===== config.mk =====
export PLATFORM = ihp-sg13g2
export DESIGN_NAME = bpi_access_arbiter
export DESIGN_NICKNAME = d
export VERILOG_FILES = /design/src/rtl/bpi_access_arbiter.sv
export SDC_FILE = /design/constraint.sdc
export NUM_CORES = 1
export LEC_CHECK = 0
export BUFFER_PORTS_ARGS = -buffer_cell sg13g2_buf_2
export CORE_MARGIN = 35
export CORE_UTILIZATION = 28
export DETAILED_ROUTE_END_ITERATION = 10
export SLEW_MARGIN = 40
export SYNTH_ARGS = -nofsm -noshare
export SYNTH_HDL_FRONTEND = slang
export SYNTH_SLANG_ARGS = --single-unit

===== constraint.sdc =====
create_clock -name CLK -period 2 [get_ports CLK]
set_input_delay 0.2 -clock CLK [delete_from_list [all_inputs] [get_ports CLK]]
set_output_delay 0.2 -clock CLK [all_outputs]
set_load 0.05 [all_outputs]

===== src/rtl/bpi_access_arbiter.sv =====
// Two-requester arbiter for the shared BPI flash command interface, with a stall watchdog.
// Defining BPI_ARB_RR_EN replaces fixed A-priority tie-break with round-robin.
module bpi_access_arbiter #(
    parameter int TO_W      = 16,
    parameter int TO_CYCLES = 50000
) (
    input  logic        CLK,
    input  logic        RST_N,
    input  logic        A_REQ,
    input  logic [22:0] A_ADDR,
    input  logic [15:0] A_CMD_DATA,
    input  logic [1:0]  A_OP,
    input  logic        A_EXECUTE,
    output logic        A_GNT,
    input  logic        U_REQ,
    input  logic [22:0] U_ADDR,
    input  logic [15:0] U_CMD_DATA,
    input  logic [1:0]  U_OP,
    input  logic        U_EXECUTE,
    output logic        U_GNT,
    input  logic        BUSY,
    output logic [22:0] BPI_ADDR,
    output logic [15:0] BPI_CMD_DATA,
    output logic [1:0]  BPI_OP,
    output logic        BPI_EXECUTE,
    output logic        ARB_ABORT,
    output logic [1:0]  ARB_OWNER
);

    typedef enum logic [1:0] {
        S_IDLE  = 2'b00,
        S_OWN_A = 2'b01,
        S_OWN_U = 2'b10,
        S_DRAIN = 2'b11
    } state_e;

    localparam bit              WD_EN   = (TO_CYCLES != 0);
    localparam logic [TO_W-1:0] WD_LAST = TO_W'(TO_CYCLES - 1);

    generate
        if (TO_CYCLES < 0 || (TO_W < 31 && TO_CYCLES >= (1 << TO_W))) begin : g_cfg_check
            $error("bpi_access_arbiter: TO_CYCLES does not fit in TO_W bits");
        end
    endgenerate

    state_e            state_q, state_d;
    logic [TO_W-1:0]   cnt_q, cnt_d;
    logic              a_rearm_q, a_rearm_d;
    logic              u_rearm_q, u_rearm_d;
    logic              abort_q, abort_d;
    logic [22:0]       addr_hold_q;
    logic [15:0]       data_hold_q;
    logic              own;
    logic              owner_req;
    logic              wd_expire;
    logic              a_elig, u_elig, pick_a;
`ifdef BPI_ARB_RR_EN
    logic              last_u_q, last_u_d;
`endif

    assign own = (state_q == S_OWN_A) || (state_q == S_OWN_U);

    // NOTE: sequential state uses non-blocking assignments only, so every flop sees pre-edge values.
    always_ff @(posedge CLK) begin
        if (!RST_N) begin
            state_q     <= S_IDLE;
            cnt_q       <= '0;
            a_rearm_q   <= 1'b1;
            u_rearm_q   <= 1'b1;
            abort_q     <= 1'b0;
            addr_hold_q <= '0;
            data_hold_q <= '0;
`ifdef BPI_ARB_RR_EN
            last_u_q    <= 1'b1;
`endif
        end else begin
            state_q   <= state_d;
            cnt_q     <= cnt_d;
            a_rearm_q <= a_rearm_d;
            u_rearm_q <= u_rearm_d;
            abort_q   <= abort_d;
`ifdef BPI_ARB_RR_EN
            last_u_q  <= last_u_d;
`endif
            if (own) begin
                addr_hold_q <= BPI_ADDR;
                data_hold_q <= BPI_CMD_DATA;
            end
        end
    end

    // NOTE: every comb output gets a default first so no path can infer a latch.
    always_comb begin
        state_d   = state_q;
        cnt_d     = '0;
        abort_d   = 1'b0;
        a_rearm_d = a_rearm_q | ~A_REQ;
        u_rearm_d = u_rearm_q | ~U_REQ;
        owner_req = (state_q == S_OWN_A) ? A_REQ : U_REQ;
        wd_expire = WD_EN && own && !BPI_EXECUTE && (cnt_q == WD_LAST);
        a_elig    = A_REQ && a_rearm_q;
        u_elig    = U_REQ && u_rearm_q;
`ifdef BPI_ARB_RR_EN
        last_u_d  = last_u_q;
        pick_a    = a_elig && (!u_elig || last_u_q);
`else
        pick_a    = a_elig;
`endif

        unique case (state_q)
            S_IDLE: begin
                if (pick_a) begin
                    state_d = S_OWN_A;
`ifdef BPI_ARB_RR_EN
                    last_u_d = 1'b0;
`endif
                end else if (u_elig) begin
                    state_d = S_OWN_U;
`ifdef BPI_ARB_RR_EN
                    last_u_d = 1'b1;
`endif
                end
            end
            S_OWN_A, S_OWN_U: begin
                if (!owner_req) begin
                    state_d = S_DRAIN;
                end else if (wd_expire) begin
                    // Reclaim from a stalled owner; it must drop REQ before it can win again.
                    state_d = S_DRAIN;
                    abort_d = 1'b1;
                    if (state_q == S_OWN_A) a_rearm_d = 1'b0;
                    else                    u_rearm_d = 1'b0;
                end else if (!BPI_EXECUTE) begin
                    cnt_d = (BUSY || (&cnt_q)) ? cnt_q : cnt_q + TO_W'(1);
                end
            end
            S_DRAIN: begin
                if (!BUSY) state_d = S_IDLE;
            end
        endcase
    end

    always_comb begin
        A_GNT        = (state_q == S_OWN_A);
        U_GNT        = (state_q == S_OWN_U);
        BPI_ADDR     = addr_hold_q;
        BPI_CMD_DATA = data_hold_q;
        BPI_OP       = 2'b00;
        BPI_EXECUTE  = 1'b0;
        ARB_ABORT    = abort_q;
        ARB_OWNER    = state_q;
        case (state_q)
            S_OWN_A: begin
                BPI_ADDR     = A_ADDR;
                BPI_CMD_DATA = A_CMD_DATA;
                BPI_OP       = A_OP;
                BPI_EXECUTE  = A_EXECUTE & ~BUSY;
            end
            S_OWN_U: begin
                BPI_ADDR     = U_ADDR;
                BPI_CMD_DATA = U_CMD_DATA;
                BPI_OP       = U_OP;
                BPI_EXECUTE  = U_EXECUTE & ~BUSY;
            end
            default: ;
        endcase
    end

endmodule


==> impl_metrics.py, run 1 <==
metrics = {
    "final_layout": {
        "layout_commonest_cell": "buf_2",
        "final_core_utilization_pct": 40.5,
        "final_nets": 715,
        "antenna_cells": 0,
        "multi_input_area_sq_mm": 0.00273,
        "fill_cells": 1338,
        "final-seq-area_sq_mm": 0.00294,
        "layout-area-overhead-vs-synth_pct": 39.8,
        "layout_common_cells": "136 x buf_2, 60 x dfrbpq_1, 60 x tiehi",
        "drive_above_1_share_pct": 25.3,
    },
    "sta": {
        "worst_slew_pin_slew_ps": 407,
        "max-slew-margin-rel_pct": 83.8,
        "finalMaxSlewViolations": 0,
        "setup_ws_ps": 198,
        "tns_ps": 0,
        "finalSetupViolCount": 0,
        "finalHoldViolCount": 0,
        "finalCritPeriodShare_pct": 90.1,
        "max_freq_ghz": 0.555,
        "drv_fanout": 1,
        "skew_ps": 3.74,
        "fin_crit_ps": 1800,
        "rsz0062_at_grt": "no",
    },
    "detailed_routing": {
        "dr_wl_metal4_um": 293,
        "antenna_left": 0,
        "wl_metal2_um": 9090,
        "wl_metal3_um": 7690,
        "via_per_inst": 5.44,
        "drt-initial-drc-count": 164,
        "drc": 0,
        "routedWlPerCell_um": 27.2,
        "dr.pass1.iters": 4,
        "vias": 3414,
        "wl_um": 17100,
    },
    "clocking": {
        "clock-root-buffer": "buf_8",
        "cts_tree": "done",
        "htreeDepth": 4,
        "cts.clk_slew.worst_paths_ps": 30,
        "clockBufferDepth": 2,
        "post_cts_resized": 0,
        "cts_buffers": 17,
        "cts_sinks": 60,
        "clk_latency_ps": 290,
    },
    "yosys": {
        "synth.yosys.warnings": 1,
        "avgSynthCellArea_sq_um": 15.3,
        "synth-seq-cells": 60,
        "synth_ff_type": "dfrbpq_1",
        "synthesis.area_sq_mm": 0.00618,
        "yosysSeqAreaShare_pct": 47.6,
        "syn_inst": 404,
        "synth_area_leaders": "dfrbpq_1 48%, and3_1 8.2%, a22oi_1 6.5%, o21ai_1 6.0%, nand2_1 4.9%",
        "yosys.cell_types.count": 29,
        "synth_top_area_share_pct": 47.6,
        "yosysTopAreaCell": "dfrbpq_1",
    },
    "placement": {
        "hpwlAfterDp_um": 14400,
        "gp_congestion": 0.576,
        "dpl_worst_slack_ps": 387,
        "portBuffers": 135,
    },
    "floorplan": {
        "die_h_um": 219,
        "rows": 38,
        "pin_count": 136,
        "die-area_sq_mm": 0.0478,
        "initial_core_util_pct": 29.0,
        "coreArea_sq_mm": 0.0213,
        "tap_cells": 0,
        "dieWidth_um": 219,
    },
    "min_path": {
        "holdCritPathClass": "in -> reg",
        "hold_path_depth": 3,
    },
    "worst_setup_path": {
        "worst_ep_arrival_time_ps": 1600,
        "path_class": "reg -> out",
        "end_kind": "primary output",
        "crit_fanout": 8,
        "crit_required_ps": 1800,
        "critPathLaunchType": "flip-flop",
        "reg2reg_depth": 8,
    },
    "global_routing": {
        "grt_pass1_vias": 3407,
        "groute.usage.overall_pct": 4.66,
        "grt_overflow": 0,
        "grt_pass1_wl_um": 24800,
        "grt_start_max_net_pins": 17,
        "antenna_found_initial": 0,
    },
    "job": {
        "maxCapViolations": 0,
    },
    "outcome": {
        "violations": "max-fanout violations",
        "status": "complete, but fails checks",
    },
    "power": {
        "p_leak_nw": 843,
        "power_density_mw_per_mm2": 491,
        "max-vdd-ir-drop_uv": 13400,
    },
}
-- worst max-delay path, stage by stage, from the launching register on --
cell and delay, ps:
dfrbpq_1 240, nor2b_2 250, or2_1 250, buf_8 140, buf_1 160, o21ai_1 120, buf_2 160
-- through the flow --
stage	area [sq um]	cells	power, mW	hold WS (ps)
3_5_place_dp	7840	604	2.61	296
4_1_cts	8610	625	4.28	116
6_report	8640	628	4.24	126
5_1_grt	8640	628	4.41	130
2_1_floorplan	6610	463	2.32	273
3_3_place_gp	7840	604	2.59	292
-- worst paths after layout --
path                 from          endpoint  slack [ps]
min reg2reg     a_rearm_q         a_rearm_q         310
max reg2reg  ARB_OWNER[0]          cnt_q[6]         500
max          ARB_OWNER[1]  BPI_CMD_DATA[13]         200
min                 U_REQ      ARB_OWNER[1]         130
-- synth_stat cells (2+ instances only) --
| cell type | number |
|---|---|
| a22oi_1 | 37 |
| and4_1 | 3 |
| o21ai_1 | 41 |
| nor2_1 | 22 |
| nor4_2 | 3 |
| nor4_1 | 2 |
| nor3_1 | 12 |
| inv_1 | 44 |
| nand3b_1 | 3 |
| a21oi_1 | 18 |
| and3_1 | 40 |
| xnor2_1 | 4 |
| mux2_1 | 7 |
| buf_8 | 2 |
| and2_1 | 4 |
| dfrbpq_1 | 60 |
| buf_2 | 6 |
| nand3_1 | 4 |
| nand4_1 | 6 |
| nand2b_1 | 12 |
| nand2_1 | 42 |
| buf_1 | 20 |
| a221oi_1 | 2 |
| nor2b_1 | 5 |
-- where the power goes --
group	switching, mW	internal [mW]
sequential	0.0154	1.71
clock	0.448	1.20
combinational	0.589	0.279
-- final cells by class --
| cell class | count | share of cell area [%] |
|---|---|---|
| clock buffer | 17 | 8.68 |
| clock inverter | 4 | 0.252 |
| inverter | 44 | 2.77 |
| multi-input combinational | 270 | 31.6 |
| sequential | 60 | 34.0 |
| tie | 60 | 5.04 |
| timing repair buffer | 173 | 17.6 |
-- cells by family after synthesis --
family | Yosys count | share of synthesized area [%]
other | 1 | 0.117
AO/OA/AOI/OAI | 98 | 15.6
XOR/XNOR | 4 | 0.940
buffers and inverters | 73 | 8.11
multiplexers | 7 | 2.06
AND/OR/NAND/NOR | 161 | 25.6
flip-flops | 60 | 47.6
-- metal layers --
layer / share of wire [%] / GRT usage (%) / up-vias
Metal4: 1.7 / 0 / 0
Metal2: 53 / 11.2 / 1538
Metal3: 45 / 7.77 / 50
Metal5: 0 / 0 / -
Metal1: - / - / 1826
-- flip-flops by register name, summed over array words and instances, names as in the netlist --
name	cells
ARB_ABORT	1
ARB_OWNER	2
a_rearm_q	1
addr_hold_q	23
cnt_q	16
data_hold_q	16
u_rearm_q	1
-- what timing repair did --
action,CTS,global route
hold buffers,0,0
setup endpoints to repair,0,1
setup buffers,0,3
No activity file was read; power rests on OpenSTA's default activity.
==> run 2, diff against run 1 <==
- ABC_AREA: default -> 1
- SETUP_SLACK_MARGIN: default -> 0.1
- SLEW_MARGIN: 40 -> default
==> run 2 against run 1 <==
The run still ends with max-fanout violations unresolved. Core utilization grew 0.96 points. Synthesized cell count is 5.0% higher. Die area is 2.2% lower. Global-route usage shrank 0.13 points. Sequential power grew 16%. Final area down 1.9%. Wire length is 5.7% lower. Worst setup slack better by 96 ps. Clock-buffer cell count stayed put. Final cell count up 3.7%. Clock skew grew 6.8 ps. Critical path depth up 3.
==> impl_metrics.py, run 2 <==
metrics = {
    "final_layout": {
        "final_nets": 738,
        "antenna_cells": 0,
        "layout_commonest_cell": "buf_2",
        "layout-area-overhead-vs-synth_pct": 41.7,
        "fill_cells": 1294,
        "layout_common_cells": "142 x buf_2, 82 x nor2b_1, 64 x inv_1",
        "fin_area_sq_mm": 0.00847,
        "reg.largest.list": "addr_hold_q (23), cnt_q (16), data_hold_q (16)",
        "largest_register_ffs": 23,
        "regMostFlops": "addr_hold_q",
        "drive_above_1_share_pct": 26.1,
    },
    "clocking": {
        "cts_sinks": 60,
        "clk_latency_ps": 290,
        "cts_tree": "done",
        "cts.clk_slew.worst_paths_ps": 30,
        "clock-root-buffer": "buf_8",
        "htreeDepth": 4,
        "clockBufferDepth": 2,
        "postCtsSetupRepairBufs": 0,
        "cts_buffers": 17,
    },
    "sta": {
        "finalCritPeriodShare_pct": 85.3,
        "tns_ps": 0,
        "worst_slew_pin_slew_ps": 352,
        "drv_fanout": 1,
        "finalHoldViolCount": 0,
        "fin_crit_ps": 1710,
        "rsz0062_at_grt": "no",
        "finalMaxSlewViolations": 0,
        "finalSetupViolCount": 0,
        "skew_ps": 10.5,
        "max-slew-margin-rel_pct": 86.0,
        "timing.hold.ws_ps": 84.1,
        "max_freq_ghz": 0.586,
    },
    "detailed_routing": {
        "wl_um": 16100,
        "routedWlPerCell_um": 24.7,
        "dr.pass1.iters": 4,
        "drt-initial-drc-count": 118,
        "via_per_inst": 4.84,
        "antenna_left": 0,
        "drc": 0,
        "vias": 3153,
    },
    "yosys": {
        "synth.yosys.warnings": 1,
        "yosys.cell_types.count": 26,
        "synth_ff_type": "dfrbpq_1",
        "ys_top_cells_by_count": "82 x nor2b_1, 60 x dfrbpq_1, 60 x inv_1, 60 x nor2_1, 40 x a22oi_1",
        "yosysTopAreaCell": "dfrbpq_1",
        "synth.most_common_cell": "nor2b_1",
        "avgSynthCellArea_sq_um": 14.1,
        "synth_top_area_share_pct": 49.2,
        "synth_area_leaders": "dfrbpq_1 49%, nor2b_1 12%, nor2_1 7.3%, a22oi_1 7.3%, inv_1 5.5%",
        "synthesis.area_sq_mm": 0.00598,
        "yosysSeqAreaShare_pct": 49.2,
        "synth-seq-cells": 60,
        "syn_inst": 424,
    },
    "outcome": {
        "status": "complete, but fails checks",
        "violations": "max-fanout violations",
    },
    "worst_setup_path": {
        "crit_slowest_cell": "nand4_1",
        "crit_required_ps": 2160,
        "r2r-start": "cnt_q[2]",
        "end_kind": "flip-flop",
        "path_cells": "nand2_1, nor2_2, nand4_1, nor3_2, nand3_1, nand2_2, buf_1, o21ai_1, nor2_1",
        "rr_endpoint": "cnt_q[1]",
        "crit_fanout": 8,
        "worst_path_dominant_cell_family": "simple AND/OR/NAND/NOR gates",
        "reg2reg_depth": 9,
        "path_class": "reg -> reg",
        "critPathLaunchType": "flip-flop",
        "r2r_slack_ps": 290,
        "worst_ep_arrival_time_ps": 1870,
        "max_stage_delay_ps": 230,
        "path_buf_inv": 1,
    },
    "placement": {
        "gp_congestion": 0.592,
        "hpwlAfterDp_um": 14000,
        "portBuffers": 135,
        "place_area_sq_mm": 0.00769,
    },
    "floorplan": {
        "rows": 37,
        "coreArea_sq_mm": 0.0204,
        "die_h_um": 216,
        "initial_core_util_pct": 29.3,
        "die-area_sq_mm": 0.0467,
        "pin_count": 136,
        "dieWidth_um": 216,
        "tap_cells": 0,
    },
    "global_routing": {
        "grt_pass1_vias": 3288,
        "grt_overflow": 0,
        "grt_start_max_net_pins": 17,
        "antenna_found_initial": 0,
        "groute.usage.overall_pct": 4.53,
        "grt_pass1_wl_um": 23600,
    },
    "power": {
        "power_mw": 5.86,
        "max-vdd-ir-drop_uv": 14700,
        "p_leak_nw": 794,
        "power_density_mw_per_mm2": 692,
    },
    "min_path": {
        "hold_path_depth": 2,
        "min-delay-start": "U_REQ",
        "hold_end": "u_rearm_q",
        "holdCritPathClass": "in -> reg",
    },
    "job": {
        "maxCapViolations": 0,
    },
}
==> run 2: how the worst max path moves through the flow <==
| stage | startpoint | endpoint | slack, ps | depth (start not counted) |
|---|---|---|---|---|
| after floorplan | ARB_OWNER[1] | BPI_OP[0] | 370 | 6 |
| after global placement | cnt_q[2] | cnt_q[5] | 410 | 10 |
| after detailed placement | cnt_q[2] | cnt_q[1] | 350 | 9 |
| after CTS | ARB_OWNER[1] | BPI_ADDR[20] | 140 | 9 |
| after global routing | ARB_OWNER[0] | BPI_ADDR[3] | 120 | 9 |
| final | cnt_q[2] | cnt_q[1] | 290 | 9 |
==> run 2: repair_timing <==
action | 4_1_cts | 5_1_grt
hold buffers | 0 | 0
endpoints found under the setup margin | 0 | 32
hold endpoints to repair | 0 | 0
gates resized for setup | 0 | 6
==> run 2: metrics by stage <==
stage | instances | utilization (%) | setup WS, ps
3_5_place_dp | 630 | 37.7 | 350
3_3_place_gp | 630 | 37.7 | 409
4_1_cts | 651 | 41.4 | 142
5_1_grt | 651 | 41.5 | 120
6_report | 651 | 41.5 | 294
2_1_floorplan | 483 | - | 371
==> run 2: power by group <==
part / total [mW] / switching [mW] / internal (mW)
registers: 1.99 / 0.0399 / 1.95
clock network: 1.65 / 0.447 / 1.20
logic: 2.23 / 1.53 / 0.698
total: 5.86 / 2.02 / 3.84
==> run 2: cells by family (layout without fill, tap and decap cells) <==
group,count (synthesis),after routing,synth area share [%]
simple gates,208,208,28.9
compound gates,67,67,11.6
xor+xnor,5,5,1.21
other cells,1,60,0.121
buf+inv,83,251,8.90
flops,60,60,49.2
==> run 2: cell type report <==
class,instances,area (sq um),area share (%)
Clock buffer,17,749,8.85
Clock inverter,4,21.8,0.257
Inverter,62,345,4.07
Multi-Input combinational cell,280,2500,29.5
Sequential cell,60,2940,34.7
Tie cell,60,435,5.14
Timing Repair Buffer,168,1480,17.4
==> run 2: worst reg2reg max path, stage delays in order, from the launching register on <==
cell and delay, ps:
dfrbpq_1 220, nand2_1 100, nor2_2 140, nand4_1 230, nor3_2 180, nand3_1 180
nand2_2 150, buf_1 200, o21ai_1 100, nor2_1 70
==> run 2: routing by layer <==
| layer | up-vias | routed length [um] | GRT usage, % |
|---|---|---|---|
| Metal1 | 1782 | - | - |
| Metal2 | 1342 | 8560 | 10.7 |
| Metal3 | 29 | 7450 | 7.71 |
| Metal4 | 0 | 86 | 0 |
| Metal5 | - | 0 | 0 |
==> run 3, diff against run 2 <==
- REMOVE_ABC_BUFFERS: default -> 1
==> run 3 against run 2 <==
The run still ends with max-fanout violations unresolved. Sequential cell count is the same. Die area is the same. Sequential share of layout area is essentially flat. Clock power is essentially flat. Clock skew grew 1.4 ps. Final cell count shrank 0.15%. Worst setup slack lost 32 ps. Global-route usage grew 0.11 points. Non-clock buffer count shrank 1. Register-to-register slack is essentially flat. Critical path depth is the same. Largest power group unchanged.
==> impl_metrics.py, run 3 (same netlist as run 2, synthesis figures left out) <==
metrics = {
    "placement": {
        "portBuffers": 135,
        "hpwlAfterDp_um": 14300,
        "dpl_worst_slack_ps": 319,
        "gp_congestion": 0.576,
    },
    "power": {
        "power_density_mw_per_mm2": 694,
        "max-vdd-ir-drop_uv": 13000,
        "p_leak_nw": 789,
        "p_sw_mw": 2.03,
        "intPower_mw": 3.84,
        "clockPowerShare_pct": 28.0,
        "seq_power_share_pct": 33.8,
        "comb_power_share_pct": 38.2,
        "p_sw_share_pct": 34.6,
    },
    "min_path": {
        "min-delay-start": "A_REQ",
        "holdCritPathClass": "in -> reg",
        "hold_end": "a_rearm_q",
        "hold_path_depth": 2,
    },
    "worst_setup_path": {
        "r2r_slack_ps": 300,
        "reg2reg_depth": 9,
        "path_cells": "inv_1, nor2_1, buf_2, buf_2, buf_1, a22oi_1, nor2b_1, inv_1, buf_2",
        "crit_required_ps": 1800,
        "crit_fanout": 8,
        "end_kind": "primary output",
        "path_class": "reg -> out",
        "crit_slowest_cell": "dfrbpq_1",
        "critPathLaunchType": "flip-flop",
        "critical_path.most_common_cell": "buf_2",
        "worst_ep_arrival_time_ps": 1540,
        "rr_endpoint": "cnt_q[0]",
        "max_stage_delay_ps": 250,
        "r2r-start": "cnt_q[2]",
    },
    "detailed_routing": {
        "antenna_left": 0,
        "dr.pass1.iters": 4,
        "via_per_inst": 4.91,
        "drc": 0,
        "wl_um": 16600,
        "vias": 3189,
        "drt-initial-drc-count": 153,
        "routedWlPerCell_um": 25.5,
    },
    "sta": {
        "rsz0062_at_grt": "no",
        "finalMaxSlewViolations": 0,
        "skew_ps": 11.9,
        "timing.hold.ws_ps": 81.6,
        "worst_slew_pin_slew_ps": 260,
        "fin_crit_ps": 1740,
        "finalCritPeriodShare_pct": 86.9,
        "finalHoldViolCount": 0,
        "drv_fanout": 1,
        "finalSetupViolCount": 0,
        "max-slew-margin-rel_pct": 89.6,
        "setup_ws_ps": 262,
        "max_freq_ghz": 0.575,
    },
    "outcome": {
        "violations": "max-fanout violations",
        "status": "complete, but fails checks",
    },
    "clocking": {
        "clockBufferDepth": 2,
        "cts.clk_slew.worst_paths_ps": 30,
        "cts_buffers": 17,
        "cts_tree": "done",
        "cts_sinks": 60,
        "clock-root-buffer": "buf_8",
        "cts-hold-fix-buffers": 0,
        "htreeDepth": 4,
        "clk_latency_ps": 290,
    },
    "global_routing": {
        "antenna_found_initial": 0,
        "grt_pass1_vias": 3332,
        "groute.usage.overall_pct": 4.64,
        "grt_pass1_wl_um": 24000,
        "grt_overflow": 0,
        "grt_start_max_net_pins": 17,
    },
    "final_layout": {
        "reg.largest.list": "addr_hold_q (23), cnt_q (16), data_hold_q (16)",
        "final_core_utilization_pct": 41.5,
        "layout-area-overhead-vs-synth_pct": 41.6,
        "final_nets": 737,
        "antenna_cells": 0,
        "drive_above_1_share_pct": 26.0,
        "regMostFlops": "addr_hold_q",
        "largest_register_ffs": 23,
        "layout_common_cells": "140 x buf_2, 82 x nor2b_1, 63 x inv_1",
        "layout_commonest_cell": "buf_2",
        "fill_cells": 1305,
    },
    "floorplan": {
        "initial_core_util_pct": 29.3,
        "die_h_um": 216,
        "coreArea_sq_mm": 0.0204,
        "pin_count": 136,
        "tap_cells": 0,
        "rows": 37,
        "die-area_sq_mm": 0.0467,
        "dieWidth_um": 216,
    },
    "job": {
        "maxCapViolations": 0,
    },
}
[run 3: changes by cell type in the layout (fill, tap and decap cells not counted), sizes merged]
| cell | delta |
|---|---|
| buf | -1 |
[run 3: cell type report]
class / count / area [sq um] / share of cell area (%)
repair buffers: 167 / 1470 / 17.3
clock inverters: 4 / 21.8 / 0.257
clock buffers: 17 / 749 / 8.86
tie cells: 60 / 435 / 5.15
inverters: 62 / 347 / 4.10
flip-flops and latches: 60 / 2940 / 34.7
multi-input cells: 280 / 2500 / 29.6
[run 3: worst max path at each step]
stage / cells after the start / slack [ps] / from / end
floorplan: 7 / -800 / ARB_OWNER[1] / BPI_ADDR[0]
global placement: 9 / 400 / ARB_OWNER[1] / BPI_CMD_DATA[4]
detailed placement: 9 / 320 / ARB_OWNER[1] / BPI_ADDR[16]
CTS: 9 / 110 / ARB_OWNER[0] / BPI_ADDR[7]
global route: 9 / 110 / ARB_OWNER[0] / BPI_ADDR[1]
finish: 9 / 260 / ARB_OWNER[0] / BPI_CMD_DATA[11]
[run 3: power groups by stage]
stage / sequential [mW] / combinational [mW] / clock [mW]
2_1_floorplan: 2.01 / 1.50 / 0
3_3_place_gp: 1.99 / 2.24 / 0
3_5_place_dp: 2.00 / 2.26 / 0
4_1_cts: 1.99 / 2.27 / 1.67
5_1_grt: 2.00 / 2.44 / 1.73
6_report: 1.98 / 2.24 / 1.64
[run 3: metal layers]
layer / GRT usage, % / vias up / routed length, um
Metal1: - / 1778 / -
Metal2: 11.6 / 1363 / 9060
Metal3: 7.42 / 48 / 7270
Metal4: 0 / 0 / 265
Metal5: 0 / - / 0
[run 3: metrics by stage]
stage	setup TNS, ps	total power, mW	cells	area [sq um]
6_report	0	5.87	650	8460
5_1_grt	0	6.17	650	8460
4_1_cts	0	5.93	648	8440
3_5_place_dp	0	4.26	627	7660
3_3_place_gp	0	4.23	627	7660
2_1_floorplan	-66810	3.51	462	6220
[run 3: critical path: cells and delay by family, from the launching register on]
family | cells | cell delay (ps)
AOI/OAI and AO/OA | 1 | 90
buffers and inverters | 6 | 690
DFF | 1 | 250
and+or+nand+nor | 2 | 210
[run 3: what timing repair did]
| item | in CTS | in global routing |
|---|---|---|
| pin swaps | 0 | 2 |
| resized for setup | 1 | 5 |
| endpoints found under the setup margin | 37 | 38 |
| setup buffers | 0 | 2 |
